$ cat src/rtl/hazard_pkg.sv
// Shared types and constants for the pipeline hazard sequencer.
package hazard_pkg;

    typedef enum logic [1:0] {
        RUN      = 2'd0,
        MEM_WAIT = 2'd1,
        REDIRECT = 2'd2
    } state_e;

    localparam logic [4:0] REG_ZERO = 5'd0;

endpackage

$ cat src/rtl/hazard_sequencer_load_use_detect.sv
// Combinational load-use comparator: flags an ID instruction that reads the
// destination of a load still sitting in ID/EX.
module load_use_detect
    import hazard_pkg::*;
(
    input  logic [4:0] id_rs1_i,
    input  logic [4:0] id_rs2_i,
    input  logic       id_uses_rs1_i,
    input  logic       id_uses_rs2_i,
    input  logic [4:0] id_ex_rd_i,
    input  logic       id_ex_mem_read_i,
    output logic       lu_o
);

    logic rs1_hit;
    logic rs2_hit;

    assign rs1_hit = id_uses_rs1_i && (id_rs1_i == id_ex_rd_i);
    assign rs2_hit = id_uses_rs2_i && (id_rs2_i == id_ex_rd_i);
    assign lu_o    = id_ex_mem_read_i && (id_ex_rd_i != REG_ZERO) && (rs1_hit || rs2_hit);

endmodule

$ cat src/rtl/hazard_sequencer.sv
// Central stall/flush scheduler: memory wait > mispredict > load-use, with a
// pending-redirect latch for mispredicts that resolve during a memory wait.
module hazard_sequencer
    import hazard_pkg::*;
#(
    parameter int XLEN = 32
) (
    input  logic            clk,
    input  logic            rst,
    input  logic [4:0]      id_rs1,
    input  logic [4:0]      id_rs2,
    input  logic            id_uses_rs1,
    input  logic            id_uses_rs2,
    input  logic [4:0]      id_ex_rd,
    input  logic            id_ex_mem_read,
    input  logic            ex_mem_branch_resolved,
    input  logic            ex_mem_branch_taken_actual,
    input  logic            ex_mem_branch_predicted_taken,
    input  logic [XLEN-1:0] ex_mem_branch_target_actual,
    input  logic [XLEN-1:0] ex_mem_pc_plus_4,
    input  logic            mem_busy,
    output logic            stall_pc,
    output logic            stall_if_id,
    output logic            stall_id_ex,
    output logic            stall_ex_mem,
    output logic            if_id_flush,
    output logic            id_ex_flush,
    output logic            pc_redirect,
    output logic [XLEN-1:0] redirect_target,
    output logic [XLEN-1:0] stall_cycles,
    output logic [XLEN-1:0] flush_events
);

    state_e            state_q, state_d;
    logic              pend_valid_q, pend_valid_d;
    logic [XLEN-1:0]   pend_target_q, pend_target_d;
    logic [XLEN-1:0]   stall_cycles_q, flush_events_q;

    logic              lu_raw;
    logic              lu;
    logic              mp;
    logic [XLEN-1:0]   corr_target;

    load_use_detect u_lu (
        .id_rs1_i         (id_rs1),
        .id_rs2_i         (id_rs2),
        .id_uses_rs1_i    (id_uses_rs1),
        .id_uses_rs2_i    (id_uses_rs2),
        .id_ex_rd_i       (id_ex_rd),
        .id_ex_mem_read_i (id_ex_mem_read),
        .lu_o             (lu_raw)
    );

    // The cycle after a redirect, ID holds a squashed instruction, so its hazards are void.
    assign lu          = lu_raw && (state_q != REDIRECT);
    assign mp          = ex_mem_branch_resolved &&
                         (ex_mem_branch_taken_actual != ex_mem_branch_predicted_taken);
    assign corr_target = ex_mem_branch_taken_actual ? ex_mem_branch_target_actual
                                                    : ex_mem_pc_plus_4;

    always_comb begin
        state_d         = state_q;
        pend_valid_d    = pend_valid_q;
        pend_target_d   = pend_target_q;
        stall_pc        = 1'b0;
        stall_if_id     = 1'b0;
        stall_id_ex     = 1'b0;
        stall_ex_mem    = 1'b0;
        if_id_flush     = 1'b0;
        id_ex_flush     = 1'b0;
        pc_redirect     = 1'b0;
        redirect_target = '0;
        if (rst) begin
            state_d = RUN;
        end else if (mem_busy) begin
            stall_pc     = 1'b1;
            stall_if_id  = 1'b1;
            stall_id_ex  = 1'b1;
            stall_ex_mem = 1'b1;
            state_d      = MEM_WAIT;
            if (mp) begin
                pend_valid_d  = 1'b1;
                pend_target_d = corr_target;
            end
        end else if (state_q == MEM_WAIT && pend_valid_q) begin
            // A live mispredict on the wait's last cycle is younger, so it wins.
            pc_redirect     = 1'b1;
            if_id_flush     = 1'b1;
            id_ex_flush     = 1'b1;
            redirect_target = mp ? corr_target : pend_target_q;
            pend_valid_d    = 1'b0;
            state_d         = REDIRECT;
        end else if (mp) begin
            pc_redirect     = 1'b1;
            if_id_flush     = 1'b1;
            id_ex_flush     = 1'b1;
            redirect_target = corr_target;
            state_d         = REDIRECT;
        end else if (lu) begin
            stall_pc    = 1'b1;
            stall_if_id = 1'b1;
            id_ex_flush = 1'b1;
            state_d     = RUN;
        end else begin
            state_d = RUN;
        end
    end

    always_ff @(posedge clk or posedge rst) begin
        if (rst) begin
            state_q        <= RUN;
            pend_valid_q   <= 1'b0;
            pend_target_q  <= '0;
            stall_cycles_q <= '0;
            flush_events_q <= '0;
        end else begin
            state_q        <= state_d;
            pend_valid_q   <= pend_valid_d;
            pend_target_q  <= pend_target_d;
            stall_cycles_q <= stall_cycles_q + {{(XLEN-1){1'b0}}, stall_pc};
            flush_events_q <= flush_events_q + {{(XLEN-1){1'b0}}, pc_redirect};
        end
    end

    assign stall_cycles = stall_cycles_q;
    assign flush_events = flush_events_q;

endmodule

$ cat config.mk
export PLATFORM = asap7
export DESIGN_NAME = hazard_sequencer
export DESIGN_NICKNAME = d
export VERILOG_FILES = /design/src/rtl/hazard_pkg.sv /design/src/rtl/hazard_sequencer_load_use_detect.sv /design/src/rtl/hazard_sequencer.sv
export SDC_FILE = /design/constraint.sdc
export NUM_CORES = 1
export LEC_CHECK = 0
export BUFFER_PORTS_ARGS = -buffer_cell BUFx2_ASAP7_75t_R
export CORE_MARGIN = 3
export CORE_UTILIZATION = 55
export CORNER = WC
export DETAILED_ROUTE_END_ITERATION = 10
export GPL_TIMING_DRIVEN = 0
export PLACE_DENSITY = 0.83
export SLEW_MARGIN = 5
export SYNTH_ARGS = -nofsm -noshare
export SYNTH_HDL_FRONTEND = slang
export SYNTH_SLANG_ARGS = --single-unit
$ cat constraint.sdc
# times in ps, capacitances in fF
create_clock -name clk -period 2120 [get_ports clk]
set_input_delay 106 -clock clk [delete_from_list [all_inputs] [get_ports clk]]
set_output_delay 106 -clock clk [all_outputs]
set_load 0.5 [all_outputs]
# Word-level counts from Yosys, hierarchy flattened
# Index checks and enable logic that the tools add are counted.
[classes]
magnitude_cmp = 0
add_sub_neg = 2
shifts = 0
n_reduce_logical = 12
muxes = 28
n_div = 0
bitwise_logic = 1
n_eq_ne = 6
multipliers = 0
[op_table]
columns = ["op", "n"]
rows = [
  ["32-bit 2-to-1 mux", 6],
  ["32-bit by 1-bit adder with 32-bit output", 2],
  ["1-bit 2-to-1 mux", 18],
  ["5-bit == test", 2],
  ["2-bit 2-to-1 mux", 4],
  ["1-bit logical AND", 7],
  ["5-bit nonzero test", 1],
  ["3-bit AND reduction", 1],
  ["2-bit by 1-bit == test with 1-bit output, second input constant", 1],
  ["2-bit by 1-bit inequality test with 1-bit output, second input constant", 1],
  ["2-bit inequality test, second input constant", 1],
  ["2-bit AND reduction", 1],
  ["2-bit nonzero test", 1],
  ["1-bit logical OR", 1],
  ["1-bit inequality test", 1],
  ["1-bit NOT", 1],
]
[totals]
latchBits = 0
mem_count = 0
ramBits = 0
register_bits = 99
romBits = 0

# Longest topological paths before layout
# Gate-level depths: netlist (run 1).
[depth]
word_depth = 11
depth_mapped = 8

# Cells and area by module
# A second synthesis (run 1) with hierarchy kept.
[hier_totals]
cells_unflattened = 656
hier_area_um2 = 90.454
[by_module_without_submodules]
columns = ["module", "cells_each", "seq_area_each_um2", "area_per_inst_um2", "instances"]
rows = [
  ["hazard_sequencer", 639, 37.529, 88.078, 1],
  ["load_use_detect", 17, 0.000, 2.377, 1],
]

# Worst setup path after synthesis (run 1)
# Ideal clock, no wire load.
[synth_path]
path_kind = "input -> register"
start = "in rst"
end = "reg stall_cycles_q[30] (netlist: stall_cycles[30])"
arrival_ps = 915.5
cell_stages = 6
slack_ps = 1170.3
cell_sequence = "INVx1 > AND2x2 > AOI21x1 > BUFx2 > OR5x1 > XNOR2x2"
[synth_via]
elab_chain_cells = 2
[synth_lines]
columns = ["element", "line_no", "source"]
rows = [
  ["from (decl)", "hazard_sequencer.sv:9", "input logic rst,"],
  ["1-bit 2-to-1 mux", "hazard_sequencer.sv:73", "if (rst) begin"],
  ["32-bit by 1-bit adder with 32-bit output", "hazard_sequencer.sv:120", "stall_cycles_q <= stall_cycles_q + {{(XLEN-1){1'b0}}, stall_pc};"],
  ["to (signal assigned)", "hazard_sequencer.sv:120", ""],
  ["to (decl)", "hazard_sequencer.sv:37", "logic [XLEN-1:0] stall_cycles_q, flush_events_q;"],
]
# No other way between the ends.
# A chain may end at the register's enable or synchronous reset.

# Worst setup path in the final report (run 1)
[layout_path]
start = "reg pend_valid_q"
end = "out redirect_target[28]"
[layout_via]
elab_chain_cells = 4
[layout_lines]
columns = ["element", "line_no", "source"]
rows = [
  ["from (decl)", "hazard_sequencer.sv:35", "logic pend_valid_q, pend_valid_d;"],
  ["from (signal assigned)", "hazard_sequencer.sv:118", "pend_valid_q <= pend_valid_d;"],
  ["1-bit logical AND", "hazard_sequencer.sv:85", "end else if (state_q == MEM_WAIT && pend_valid_q) begin"],
  ["32-bit 2-to-1 mux", "hazard_sequencer.sv:85", ""],
  ["32-bit 2-to-1 mux", "hazard_sequencer.sv:75", "end else if (mem_busy) begin"],
  ["32-bit 2-to-1 mux", "hazard_sequencer.sv:73", ""],
  ["to (decl)", "hazard_sequencer.sv:29", "output logic [XLEN-1:0] redirect_target,"],
]
# No other way between the ends.

==> reports/qor_table.md, run 1 <==
| Stage | Item | Value |
| --- | --- | --- |
| cts | CTS buffer count | 9 |
| placed design | Number of port buffers | 190 |
| global routing | First-pass GRT wire length | 3.48 mm |
| final layout | Layout Area Growth over Synthesis | 26.4% |
| timing | Final period utilization | 31.9% |
| drt | Number of iterations in the first detailed-routing pass | 4 |
| critical path | Source of the worst register-to-register timing path | flush_events[7] |
| critical path | Reg-to-reg slack, setup | 1521 ps |
| cts | Buffers inserted during post-CTS setup optimization | 0 |
| die | Effective utilization at floorplan | 57.4% |
| power and ir drop | Sum of internal, switching and leakage power | 0.000114 W |
| final layout | Most common cell after layout, fill and taps aside | BUFx2_ASAP7_75t_R |
| hold path | Class of the worst hold path | in2async |
| timing | Slew headroom | 63.6% |
| final layout | Final nets | 1012 |
| final layout | Ant diodes | 0 |
| final layout | Multi-input gate area in the final layout | 41.8 um^2 |
| critical path | Most frequent cell on the critical path | BUFx2_ASAP7_75t_R |
| drt | Routed wire length | 2.30 mm |
| cts | Clock insertion delay at the later pin of the skew report | 99 ps |
| drt | Total number of vias | 6756 |
| die | Height of the die | 18.6 um |
| timing | Maximum operating frequency | 1480 MHz |
| critical path | Cell family with the largest share of critical-path delay | buffers and inverters |
| cts | Hold buffers post-CTS | 0 |
| critical path | CP endpoint kind | output pin |
| flow run | Number of violations of the max-capacitance limit | 0 |
| critical path | Critical path type | reg2out |
| cts | Maximum level of the CTS H-tree | 3 |
| timing | Transition time at the pin with the least slew margin | 116 ps |
| cts | Clock tree from TritonCTS | built |
| timing | Setup repair after global routing missed its margin | false |
| drt | Drt first-iter violations | 135 |
| drt | Remaining DRCs | 0 |
| cts | Sinks on the clock net | 99 |
| timing | Setup TNS Final | 0 ps |
| timing | Post-Route Skew | 8.19 ps |
| final layout | Sequential cell area | 37.5 um^2 |
| synthesis | Netlist area before placement | 87.3 um^2 |
| critical path | Worst setup path startpoint | pend_valid_q |
| global routing | Largest net degree at the start of global routing | 40 |
| cts | CTS Root Cell | BUFx4_ASAP7_75t_R |
| critical path | Series of cell instances along the critical path | INVx1 -> AO32x2 -> NAND2x1 -> INVx1 -> BUFx2 -> OA211x2 -> BUFx2 -> BUFx2 |
| timing | Final hold viol count | 0 |
| synthesis | Warnings, synthesis | 1 |
| power and ir drop | Reported leakage power | 1200 nW |
| placed design | Gp weighted congestion | 0.579 |
| drt | Residual antenna-violating net count after detailed routing | 0 |
| critical path | Count of buffer and inverter cells on the critical path | 5 |
| die | Die Area | 346 um^2 |
| final layout | Most frequent cells in the layout | BUFx2_ASAP7_75t_R (254), DFFASRHQNx1_ASAP7_75t_R (99), TIEHIx1_ASAP7_75t_R (99), INVx1_ASAP7_75t_R (74), NAND2x1_ASAP7_75t_R (66) |
| synthesis | Sequential share of the synthesized area | 43.0% |
| die | Die span in x | 18.6 um |
| critical path | Worst path slowest cell | DFFASRHQNx1_ASAP7_75t_R |
| global routing | Total grt overflow | 0 |
| final layout | # fillers | 848 |
| synthesis | Post-Synthesis Cells | 623 |
| cts | Buffer levels on the longest clock path | 2 |
| timing | Pins Over Slew Limit | 0 |
| final layout | Fraction of layout cells with a size suffix above 1 | 49.2% |
| cts | # resized after CTS | 0 |
| synthesis | Synthesized area divided by synthesized cell count | 0.140 um^2 |
| synthesis | Post-synthesis register bit count | 99 |
| cts | Clock slew seen by the registers of the worst setup and hold paths | 42 ps |
| critical path | Arrival @ worst endpoint | 570 ps |
| run status | Result of the run | finished, final reports clean |
| critical path | Type of origin of the critical path | register |
| synthesis | Number of distinct library cell variants in the gate-level netlist after synthesis | 31 |
| critical path | Max FO, Critical Path | 12 |
| drt | Mean number of vias per cell | 6.63 |
| drt | Wire length per cell after detailed routing | 2.26 um |
| die | Core area | 152 um^2 |
| die | Number of top-level design ports | 191 |
| placed design | Total half-perimeter wirelength after legalization and detailed placement | 1.92 mm |
| die | Standard-cell row count | 45 |
| global routing | Number of global-route vias before repair | 6588 |
| global routing | GR Util All Layers | 7.85% |
| timing | Crit path time final | 676 ps |
| power and ir drop | Largest voltage drop on the vdd net | 0.000372 V |
| power and ir drop | Total power per unit cell area | 1030 mW/mm^2 |
| critical path | Slowest stage delay, CP | 100 ps |
| critical path | Data required time of the critical path | 2014 ps |
| timing | Endpoints failing setup | 0 |
-- path summary, 6_finish.rpt --
path | end | cells past startpoint
worst min register to register | pend_valid_q | 1
worst max-delay path | redirect_target[28] | 8
max in group asynchronous | flush_events[16] | 3
worst min-delay path | pend_valid_q | 2
worst max register to register | flush_events[31] | 7
min in group clk | state_q[0] | 2
-- metrics by stage --
step                      hold WS, ps  utilization (%)  instance area [um^2]  cells  setup WS (ps)
after floorplan                  80.0                -                  91.6    721           1170
after global placement           82.9             71.0                   108   1001            937
after detailed placement         84.4             71.5                   109   1003           1457
after CTS                        35.1             72.5                   110   1019           1437
after global routing             30.8             72.5                   110   1019           1415
final                            34.4             72.5                   110   1019           1444
-- routing by layer --
metal / track usage [%] / share of wire [%] / vias up / routed length, um
M2: 14.7 / 30 / 3606 / 697
M1: - / - / 2518 / -
M7: 0 / 0 / - / 0
M6: 0 / 0 / 0 / 0
M3: 14.7 / 45 / 496 / 1030
M5: 5.03 / 10 / 0 / 240
M4: 4.49 / 14 / 136 / 331
-- sequential cells by signal, indices dropped and copies added (netlist names) --
register       flops
pend_valid_q       1
stall_cycles      32
flush_events      32
pend_target_q     32
state_q            2
-- report_power, final --
part	switching, W	internal [W]	total (W)
combinational	0.0000155	0.0000213	0.0000378
sequential	0.00000699	0.0000451	0.0000523
clock	0.0000147	0.00000892	0.0000236
-- cell type report --
type	count	share of cell area [%]
multi-input cells	384	37.8
flip-flops and latches	99	34.0
repair buffers	192	13.1
plain buffers	64	4.24
tie cells	99	3.92
inverters	75	3.01
well taps	90	2.38
clock buffers	11	1.08
clock inverters	5	0.396
-- kinds of logic (layout without fill, tap and decap cells) --
logic type	count (synthesis)	after routing	share of synthesized area [%]
compound gates	110	110	13.0
xor+xnor	69	69	12.7
flops	99	99	43.0
buf+inv	139	347	9.12
simple gates	205	205	22.1
other cells	1	99	0.0501
-- synthesized netlist by cell type (all sizes together) --
library cell | instances | share of area [%]
DFFASRHQN | 99 | 43
INV | 75 | 3.8
NAND2 | 66 | 6.6
XNOR2 | 66 | 12
BUF | 64 | 5.4
AND2 | 39 | 3.9
AO21 | 35 | 3.5
OA21 | 35 | 4.1
OA211 | 33 | 4.4
OR3 | 28 | 2.8
OR4 | 24 | 2.8
OR5 | 18 | 2.4
NOR2 | 13 | 1.3
OR2 | 7 | 0.77
AND3 | 3 | 0.30
AND4 | 3 | 0.35
AOI21 | 3 | 0.40
XOR2 | 3 | 0.57
NOR3 | 2 | 0.37
OAI21 | 2 | 0.27
AND5 | 1 | 0.13
AO22 | 1 | 0.15
AO32 | 1 | 0.15
NAND3 | 1 | 0.33
TIEHI | 1 | 0.050
(Power assumes the default switching activity.)
==> run 2: changes to the inputs <==
--- a/config.mk
+++ b/config.mk
@@ -7,11 +7,11 @@
 export LEC_CHECK = 0
 export BUFFER_PORTS_ARGS = -buffer_cell BUFx2_ASAP7_75t_R
 export CORE_MARGIN = 3
-export CORE_UTILIZATION = 55
+export CORE_UTILIZATION = 54
 export CORNER = WC
 export DETAILED_ROUTE_END_ITERATION = 10
 export GPL_TIMING_DRIVEN = 0
-export PLACE_DENSITY = 0.83
+export PLACE_DENSITY = 0.82
 export SLEW_MARGIN = 5
 export SYNTH_ARGS = -nofsm -noshare
 export SYNTH_HDL_FRONTEND = slang
==> constraint.sdc (replaced) <==
# times in ps, capacitances in fF
create_clock -name clk -period 630 [get_ports clk]
set_input_delay 31.5 -clock clk [delete_from_list [all_inputs] [get_ports clk]]
set_output_delay 31.5 -clock clk [all_outputs]
set_load 0.5 [all_outputs]
==> reports/qor_table.md, run 2 (synthesis results as in run 1) <==
| Stage | Item | Value | Change |
| --- | --- | --- | --- |
| final layout | Area of all placed cells without fillers | 113 um^2 | +2.6% |
| flow run | Number of violations of the max-capacitance limit | 0 | unchanged |
| drt | Remaining DRCs | 0 | unchanged |
| global routing | Number of global-route vias before repair | 6400 | -2.9% |
| drt | Wire length per cell after detailed routing | 2.16 um | -4.3% |
| cts | Clock tree from TritonCTS | built |  |
| global routing | GR Util All Layers | 7.72% | -0.13 points |
| drt | Number of iterations in the first detailed-routing pass | 4 | unchanged |
| final layout | Post-route core utilization | 71.9% | -0.67 points |
| critical path | Cell family with the largest share of critical-path delay | simple AND/OR/NAND/NOR gates |  |
| drt | Routed wire length | 2.28 mm | -0.70% |
| timing | Maximum operating frequency | 1660 MHz |  |
| cts | Sinks on the clock net | 99 | unchanged |
| final layout | Most common cell after layout, fill and taps aside | BUFx2_ASAP7_75t_R |  |
| cts | CTS buffer count | 9 | unchanged |
| final layout | Fraction of layout cells with a size suffix above 1 | 51.2% | +2.0 points |
| critical path | Series of cell instances along the critical path | OR5x1 -> OR5x1 -> OR3x1 -> OR4x1 -> BUFx3 -> OR4x1 -> XNOR2x2 |  |
| drt | Mean number of vias per cell | 6.47 | -2.5% |
| critical path | Type of origin of the critical path | register |  |
| global routing | Largest net degree at the start of global routing | 40 | unchanged |
| global routing | Total grt overflow | 0 | unchanged |
| critical path | CP endpoint kind | register |  |
| die | Effective utilization at floorplan | 55.4% | -2.0 points |
| final layout | Layout Cells excl Fill | 1057 | +3.7% |
| timing | Smallest hold slack | 8.91 ps | -25.5 ps |
| die | Die Area | 350 um^2 | +1.3% |
| power and ir drop | Largest voltage drop on the vdd net | 0.00126 V | +240% |
| die | Core area | 158 um^2 | +3.5% |
| drt | Drt first-iter violations | 192 | +42% |
| timing | Setup repair after global routing missed its margin | false |  |
| cts | CTS Root Cell | BUFx4_ASAP7_75t_R |  |
| placed design | Total half-perimeter wirelength after legalization and detailed placement | 1.85 mm | -3.7% |
| timing | Pins Over Slew Limit | 0 | unchanged |
| cts | Buffer levels on the longest clock path | 2 | unchanged |
| placed design | Number of port buffers | 190 | unchanged |
| drt | M3 routed wirelength | 980 um | -4.8% |
| drt | Residual antenna-violating net count after detailed routing | 0 | unchanged |
| final layout | Final nets | 1048 | +3.6% |
| drt | M4 wire length | 343 um | +3.6% |
| cts | Clock slew seen by the registers of the worst setup and hold paths | 46 ps | +4 ps |
| critical path | Arrival @ worst endpoint | 669 ps | +99 ps |
| final layout | Layout Area Growth over Synthesis | 29.7% |  |
| die | Die span in x | 18.7 um | +0.62% |
| timing | Post-Route Skew | 8.13 ps | -0.0565 ps |
| cts | Buffers inserted during post-CTS setup optimization | 0 | unchanged |
| critical path | Worst path slowest cell | DFFASRHQNx1_ASAP7_75t_R |  |
| critical path | Critical path type | reg2reg |  |
| die | Number of top-level design ports | 191 | unchanged |
| final layout | Most frequent cells in the layout | BUFx2_ASAP7_75t_R (290), DFFASRHQNx1_ASAP7_75t_R (99), TIEHIx1_ASAP7_75t_R (99), INVx1_ASAP7_75t_R (73), NAND2x1_ASAP7_75t_R (66) |  |
| critical path | Max FO, Critical Path | 8 | -4 |
| cts | Maximum level of the CTS H-tree | 3 | unchanged |
| timing | Final period utilization | 95.3% |  |
| critical path | Data required time of the critical path | 699 ps | -1315 ps |
| placed design | Gp weighted congestion | 0.577 | -0.26% |
| final layout | Multi-input gate area in the final layout | 41.8 um^2 | unchanged |
| die | Height of the die | 18.7 um | +0.62% |
| hold path | Class of the worst hold path | in2async |  |
| drt | Sum of routed wire segments on M2 | 708 um | +1.6% |
| timing | Slew headroom | 69.8% | +6.2 points |
| final layout | # fillers | 869 | +2.5% |
| placed design | Placed cell areas | 109 um^2 | about the same |
| timing | Transition time at the pin with the least slew margin | 96.7 ps | -19.7 ps |
| global routing | First-pass GRT wire length | 3.41 mm | -2.1% |
| power and ir drop | Total power per unit cell area | 3410 mW/mm^2 | +230% |
| timing | Endpoints failing setup | 0 | unchanged |
| critical path | Count of buffer and inverter cells on the critical path | 1 | -4 |
| die | Standard-cell row count | 46 | +2.2% |
| run status | Result of the run | finished, final reports clean |  |
| final layout | Ant diodes | 0 | unchanged |
| timing | Final hold viol count | 0 | unchanged |
| timing | Crit path time final | 601 ps |  |
| final layout | Sequential cell area | 37.5 um^2 | unchanged |
| drt | Total number of vias | 6836 | +1.2% |
| cts | Clock insertion delay at the later pin of the skew report | 98 ps | about the same |
| power and ir drop | Reported leakage power | 1230 nW | +3.2% |
| critical path | Slowest stage delay, CP | 124 ps | +24 ps |
| placed design | DP Cell Count | 1005 | +0.20% |
-- run 2: where the power goes --
part           switching (W)   total, W  internal [W]  leakage, nW
clock              0.0000496  0.0000844     0.0000348         30.6
combinational      0.0000521   0.000127     0.0000739          965
sequential         0.0000224   0.000174      0.000152          239
-- run 2: path summary, 6_finish.rpt --
check                      depth (start not counted)                            start  slack [ps]                 to
max                                                7                  flush_events[7]          29   flush_events[31]
min                                                4                              rst           9         state_q[0]
max reg2reg                                        7                  flush_events[7]          29   flush_events[31]
min reg2reg                                        1                     pend_valid_q          83       pend_valid_q
max in group asynchronous                          5                              rst         514   flush_events[31]
min in group clk                                   4  ex_mem_branch_target_actual[23]          15  pend_target_q[23]
-- run 2: what timing repair did --
| item | CTS | global route |
|---|---|---|
| setup endpoints to repair | 0 | 7 |
| resized for setup | 0 | 1 |
| endpoints found under the hold margin | 56 | 0 |
| hold buffers | 36 | 0 |
-- run 2: cell type report --
| type | instances | share of cell area (%) |
|---|---|---|
| timing repair buffer | 228 | 15.1 |
| sequential | 99 | 33.1 |
| inverter | 75 | 2.96 |
| clock inverter | 4 | 0.335 |
| buffer | 64 | 4.13 |
| tap | 92 | 2.37 |
| clock buffer | 12 | 1.24 |
| multi-input combinational | 384 | 36.9 |
| tie | 99 | 3.82 |
-- run 2: stage by stage --
step	total power (W)	setup TNS [ps]	setup slack (ps)
after floorplan	0.000264	0	36.2
after global placement	0.000300	-2901	-113
after detailed placement	0.000302	0	38.9
after CTS	0.000388	0	16.8
after global routing	0.000402	0	6.80
final	0.000386	0	29.3
-- run 2: tightest hold or removal path, stage by stage --
cell               delay [ps]
BUFx2_ASAP7_75t_R          24
BUFx2_ASAP7_75t_R          33
BUFx2_ASAP7_75t_R          34
INVx5_ASAP7_75t_R          34
-- run 2: layer usage --
metal / track usage, % / share of wire [%] / up-vias
M1: - / - / 2589
M7: 0 / 0 / -
M4: 4.85 / 15 / 144
M3: 13.8 / 43 / 475
M2: 14.5 / 31 / 3628
M5: 5.21 / 11 / 0
M6: 0 / 0 / 0
==> run 3: changes to the inputs <==
--- a/config.mk
+++ b/config.mk
@@ -7,11 +7,11 @@
 export LEC_CHECK = 0
 export BUFFER_PORTS_ARGS = -buffer_cell BUFx2_ASAP7_75t_R
 export CORE_MARGIN = 3
-export CORE_UTILIZATION = 54
+export CORE_UTILIZATION = 49
 export CORNER = WC
 export DETAILED_ROUTE_END_ITERATION = 10
 export GPL_TIMING_DRIVEN = 0
-export PLACE_DENSITY = 0.82
+export PLACE_DENSITY = 0.78
 export SLEW_MARGIN = 5
 export SYNTH_ARGS = -nofsm -noshare
 export SYNTH_HDL_FRONTEND = slang
==> constraint.sdc (replaced) <==
# times in ps, capacitances in fF
create_clock -name clk -period 520 [get_ports clk]
set_input_delay 26 -clock clk [delete_from_list [all_inputs] [get_ports clk]]
set_output_delay 26 -clock clk [all_outputs]
set_load 0.5 [all_outputs]
==> reports/qor_table.md, run 3 (synthesis results as in run 1) <==
| Stage | Item | Value | Change |
| --- | --- | --- | --- |
| die | Height of the die | 19.3 um | +3.4% |
| drt | M3 routed wirelength | 1.06 mm | +8.6% |
| final layout | Most common cell after layout, fill and taps aside | BUFx2_ASAP7_75t_R |  |
| die | Die span in x | 19.3 um | +3.4% |
| drt | Routed wire length | 2.40 mm | +5.3% |
| die | Effective utilization at floorplan | 50.7% | -4.7 points |
| drt | Mean number of vias per cell | 6.49 | +0.37% |
| power and ir drop | Clock group share of total power | 20.7% | -1.2 points |
| critical path | Arrival @ worst endpoint | 624 ps | -45 ps |
| global routing | GR Util All Layers | 7.60% | -0.13 points |
| critical path | Slowest stage delay, CP | 102 ps | -22 ps |
| power and ir drop | Total power per unit cell area | 4080 mW/mm^2 | +20% |
| final layout | Final nets | 1060 | +1.1% |
| critical path | Worst path slowest cell | DFFASRHQNx1_ASAP7_75t_R |  |
| global routing | Number of global-route vias before repair | 6465 | +1.0% |
| power and ir drop | Share of total power in sequential cells | 44.4% | -0.8 points |
| global routing | First-pass GRT wire length | 3.56 mm | +4.5% |
| cts | Maximum level of the CTS H-tree | 3 | unchanged |
| critical path | Most frequent cell on the critical path | OR5x1_ASAP7_75t_R |  |
| cts | Sinks on the clock net | 99 | unchanged |
| critical path | Source of the worst register-to-register timing path | flush_events[6] |  |
| hold path | Class of the worst hold path | in2async |  |
| power and ir drop | Switching Fraction | 32.7% | +0.57 points |
| final layout | Ant diodes | 0 | unchanged |
| global routing | Largest net degree at the start of global routing | 42 | +5.0% |
| die | Die Area | 374 um^2 | +6.9% |
| cts | CTS buffer count | 9 | unchanged |
| die | Standard-cell row count | 48 | +4.3% |
| placed design | Total half-perimeter wirelength after legalization and detailed placement | 1.89 mm | +2.2% |
| power and ir drop | Largest voltage drop on the vdd net | 0.00160 V | +27% |
| power and ir drop | Internal portion of total power | 0.000316 W | +21% |
| critical path | Worst Reg-to-Reg Cells | 7 | unchanged |
| critical path | CP endpoint kind | register |  |
| cts | Buffer levels on the longest clock path | 2 | unchanged |
| cts | Clock insertion delay at the later pin of the skew report | 98 ps | about the same |
| timing | Setup TNS Final | -226 ps | -226 ps |
| cts | Clock slew seen by the registers of the worst setup and hold paths | 46 ps | about the same |
| placed design | Placed cell areas | 109 um^2 | +0.12% |
| die | Core area | 172 um^2 | +9.2% |
| die | Number of top-level design ports | 191 | unchanged |
| final layout | Layout Area Growth over Synthesis | 32.3% |  |
| final layout | # fillers | 948 | +9.1% |
| timing | Endpoints failing setup | 12 | +12 |
| drt | Sum of routed wire segments on M2 | 778 um | +9.9% |
| timing | Setup repair after global routing missed its margin | true |  |
| critical path | Series of cell instances along the critical path | OR5x1 -> OR5x1 -> OR3x1 -> OR4x1 -> BUFx3 -> OR5x1 -> XNOR2x1 |  |
| critical path | Type of origin of the critical path | register |  |
| drt | Total number of vias | 6965 | +1.9% |
| run status | Result of the run | finished with violations |  |
| timing | Slew headroom | 69.3% | -0.48 points |
| timing | Post-route setup slack | -36.7 ps | -66.0 ps |
| timing | Transition time at the pin with the least slew margin | 98.2 ps | +1.53 ps |
| placed design | Gp weighted congestion | 0.567 | -1.8% |
| final layout | Fraction of layout cells with a size suffix above 1 | 52.5% | +1.3 points |
| global routing | Total grt overflow | 0 | unchanged |
| power and ir drop | Switch Pwr | 0.000154 W | +24% |
| run status | Violated checks | setup timing |  |
| power and ir drop | Reported leakage power | 1300 nW | +5.5% |
| drt | M4 wire length | 320 um | -6.7% |
| drt | Number of iterations in the first detailed-routing pass | 4 | unchanged |
| drt | Residual antenna-violating net count after detailed routing | 0 | unchanged |
| power and ir drop | Power share of the combinational group | 35.0% | +2.1 points |
| drt | Wire length per cell after detailed routing | 2.24 um | +3.7% |
| timing | Final period utilization | 107% | +12 points |
| critical path | Critical Path Sink | flush_events[30] |  |
| cts | CTS Root Cell | BUFx4_ASAP7_75t_R |  |
| timing | Pins Over Slew Limit | 0 | unchanged |
| timing | Post-Route Skew | 7.62 ps | -0.510 ps |
| timing | Smallest hold slack | 8.33 ps | -0.578 ps |
| timing | Final hold viol count | 0 | unchanged |
| critical path | Data required time of the critical path | 587 ps | -111 ps |
| timing | Maximum operating frequency | 1800 MHz | +7.9% |
| drt | Drt first-iter violations | 114 | -41% |
| critical path | Reg-to-reg slack, setup | -37 ps | -66 ps |
| critical path | Critical path type | reg2reg |  |
| timing | Crit path time final | 557 ps | -44.0 ps |
| final layout | Post-route core utilization | 67.1% | -4.8 points |
| final layout | Most frequent cells in the layout | BUFx2_ASAP7_75t_R (264), DFFASRHQNx1_ASAP7_75t_R (99), TIEHIx1_ASAP7_75t_R (99), INVx1_ASAP7_75t_R (70), NAND2x1_ASAP7_75t_R (65) |  |
| cts | Clock tree from TritonCTS | built |  |
| critical path | Max FO, Critical Path | 7 | -1 |
| placed design | Number of port buffers | 190 | unchanged |
| placed design | Worst setup slack after placement | -70.6 ps | -110 ps |
| critical path | Worst setup path startpoint | flush_events[6] |  |
| flow run | Number of violations of the max-capacitance limit | 0 | unchanged |
| drt | Remaining DRCs | 0 | unchanged |
| critical path | RR Endpoint | flush_events[30] |  |
| final layout | Area of all placed cells without fillers | 116 um^2 | +2.0% |
-- run 3: how the worst min path moves through the flow --
stage / to / slack (ps) / cells past startpoint
after CTS: pend_target_q[14] / 6 / 4
after global placement: state_q[0] / 79 / 2
after detailed placement: pend_target_q[30] / 67 / 2
after floorplan: state_q[0] / 42 / 1
final: pend_target_q[15] / 8 / 4
after global routing: pend_target_q[7] / 4 / 4
-- run 3: metrics by stage --
step,power (W),std cells
2_1_floorplan,0.000319,721
3_3_place_gp,0.000363,1007
3_5_place_dp,0.000366,1009
4_1_cts,0.000472,1073
5_1_grt,0.000490,1073
6_report,0.000471,1073
-- run 3: final cells by class --
type                       count  area (um^2)  share of cell area, %
multi-input combinational    384         41.9                   36.3
sequential                    99         37.5                   32.5
timing repair buffer         272         21.2                   18.4
tie                           99         4.33                   3.75
inverter                      75         3.43                   2.97
tap                           96         2.80                   2.42
buffer                        32         2.67                   2.31
clock buffer                  11         1.20                   1.03
clock inverter                 5        0.437                  0.379
-- run 3: critical path, delay by kind of cell (launching register included) --
kind	cells	cell delay, ps
DFF	1	102
buffers and inverters	1	37
and+or+nand+nor	5	364
xor gates and xnor gates	1	23
-- run 3: power groups by stage --
stage / logic (W) / registers, W / clock network [W]
after CTS: 0.000165 / 0.000209 / 0.0000982
final: 0.000165 / 0.000209 / 0.0000974
after floorplan: 0.000107 / 0.000212 / 0
after global routing: 0.000174 / 0.000211 / 0.000104
after detailed placement: 0.000151 / 0.000215 / 0
after global placement: 0.000148 / 0.000215 / 0
-- run 3: layer usage --
| layer | share of wire, % | global-route usage (%) |
|---|---|---|
| M7 | 0 | 0 |
| M5 | 9.9 | 4.70 |
| M3 | 44 | 14.1 |
| M2 | 32 | 14.6 |
| M4 | 13 | 4.13 |
| M6 | 0 | 0 |
-- run 3: timing repair --
item	in CTS	in global routing
cloned	3	0
endpoints found under the hold margin	57	0
pin swaps	15	16
hold buffers	36	0
setup buffers	29	12
resized for setup	31	30
setup endpoints to repair	58	57
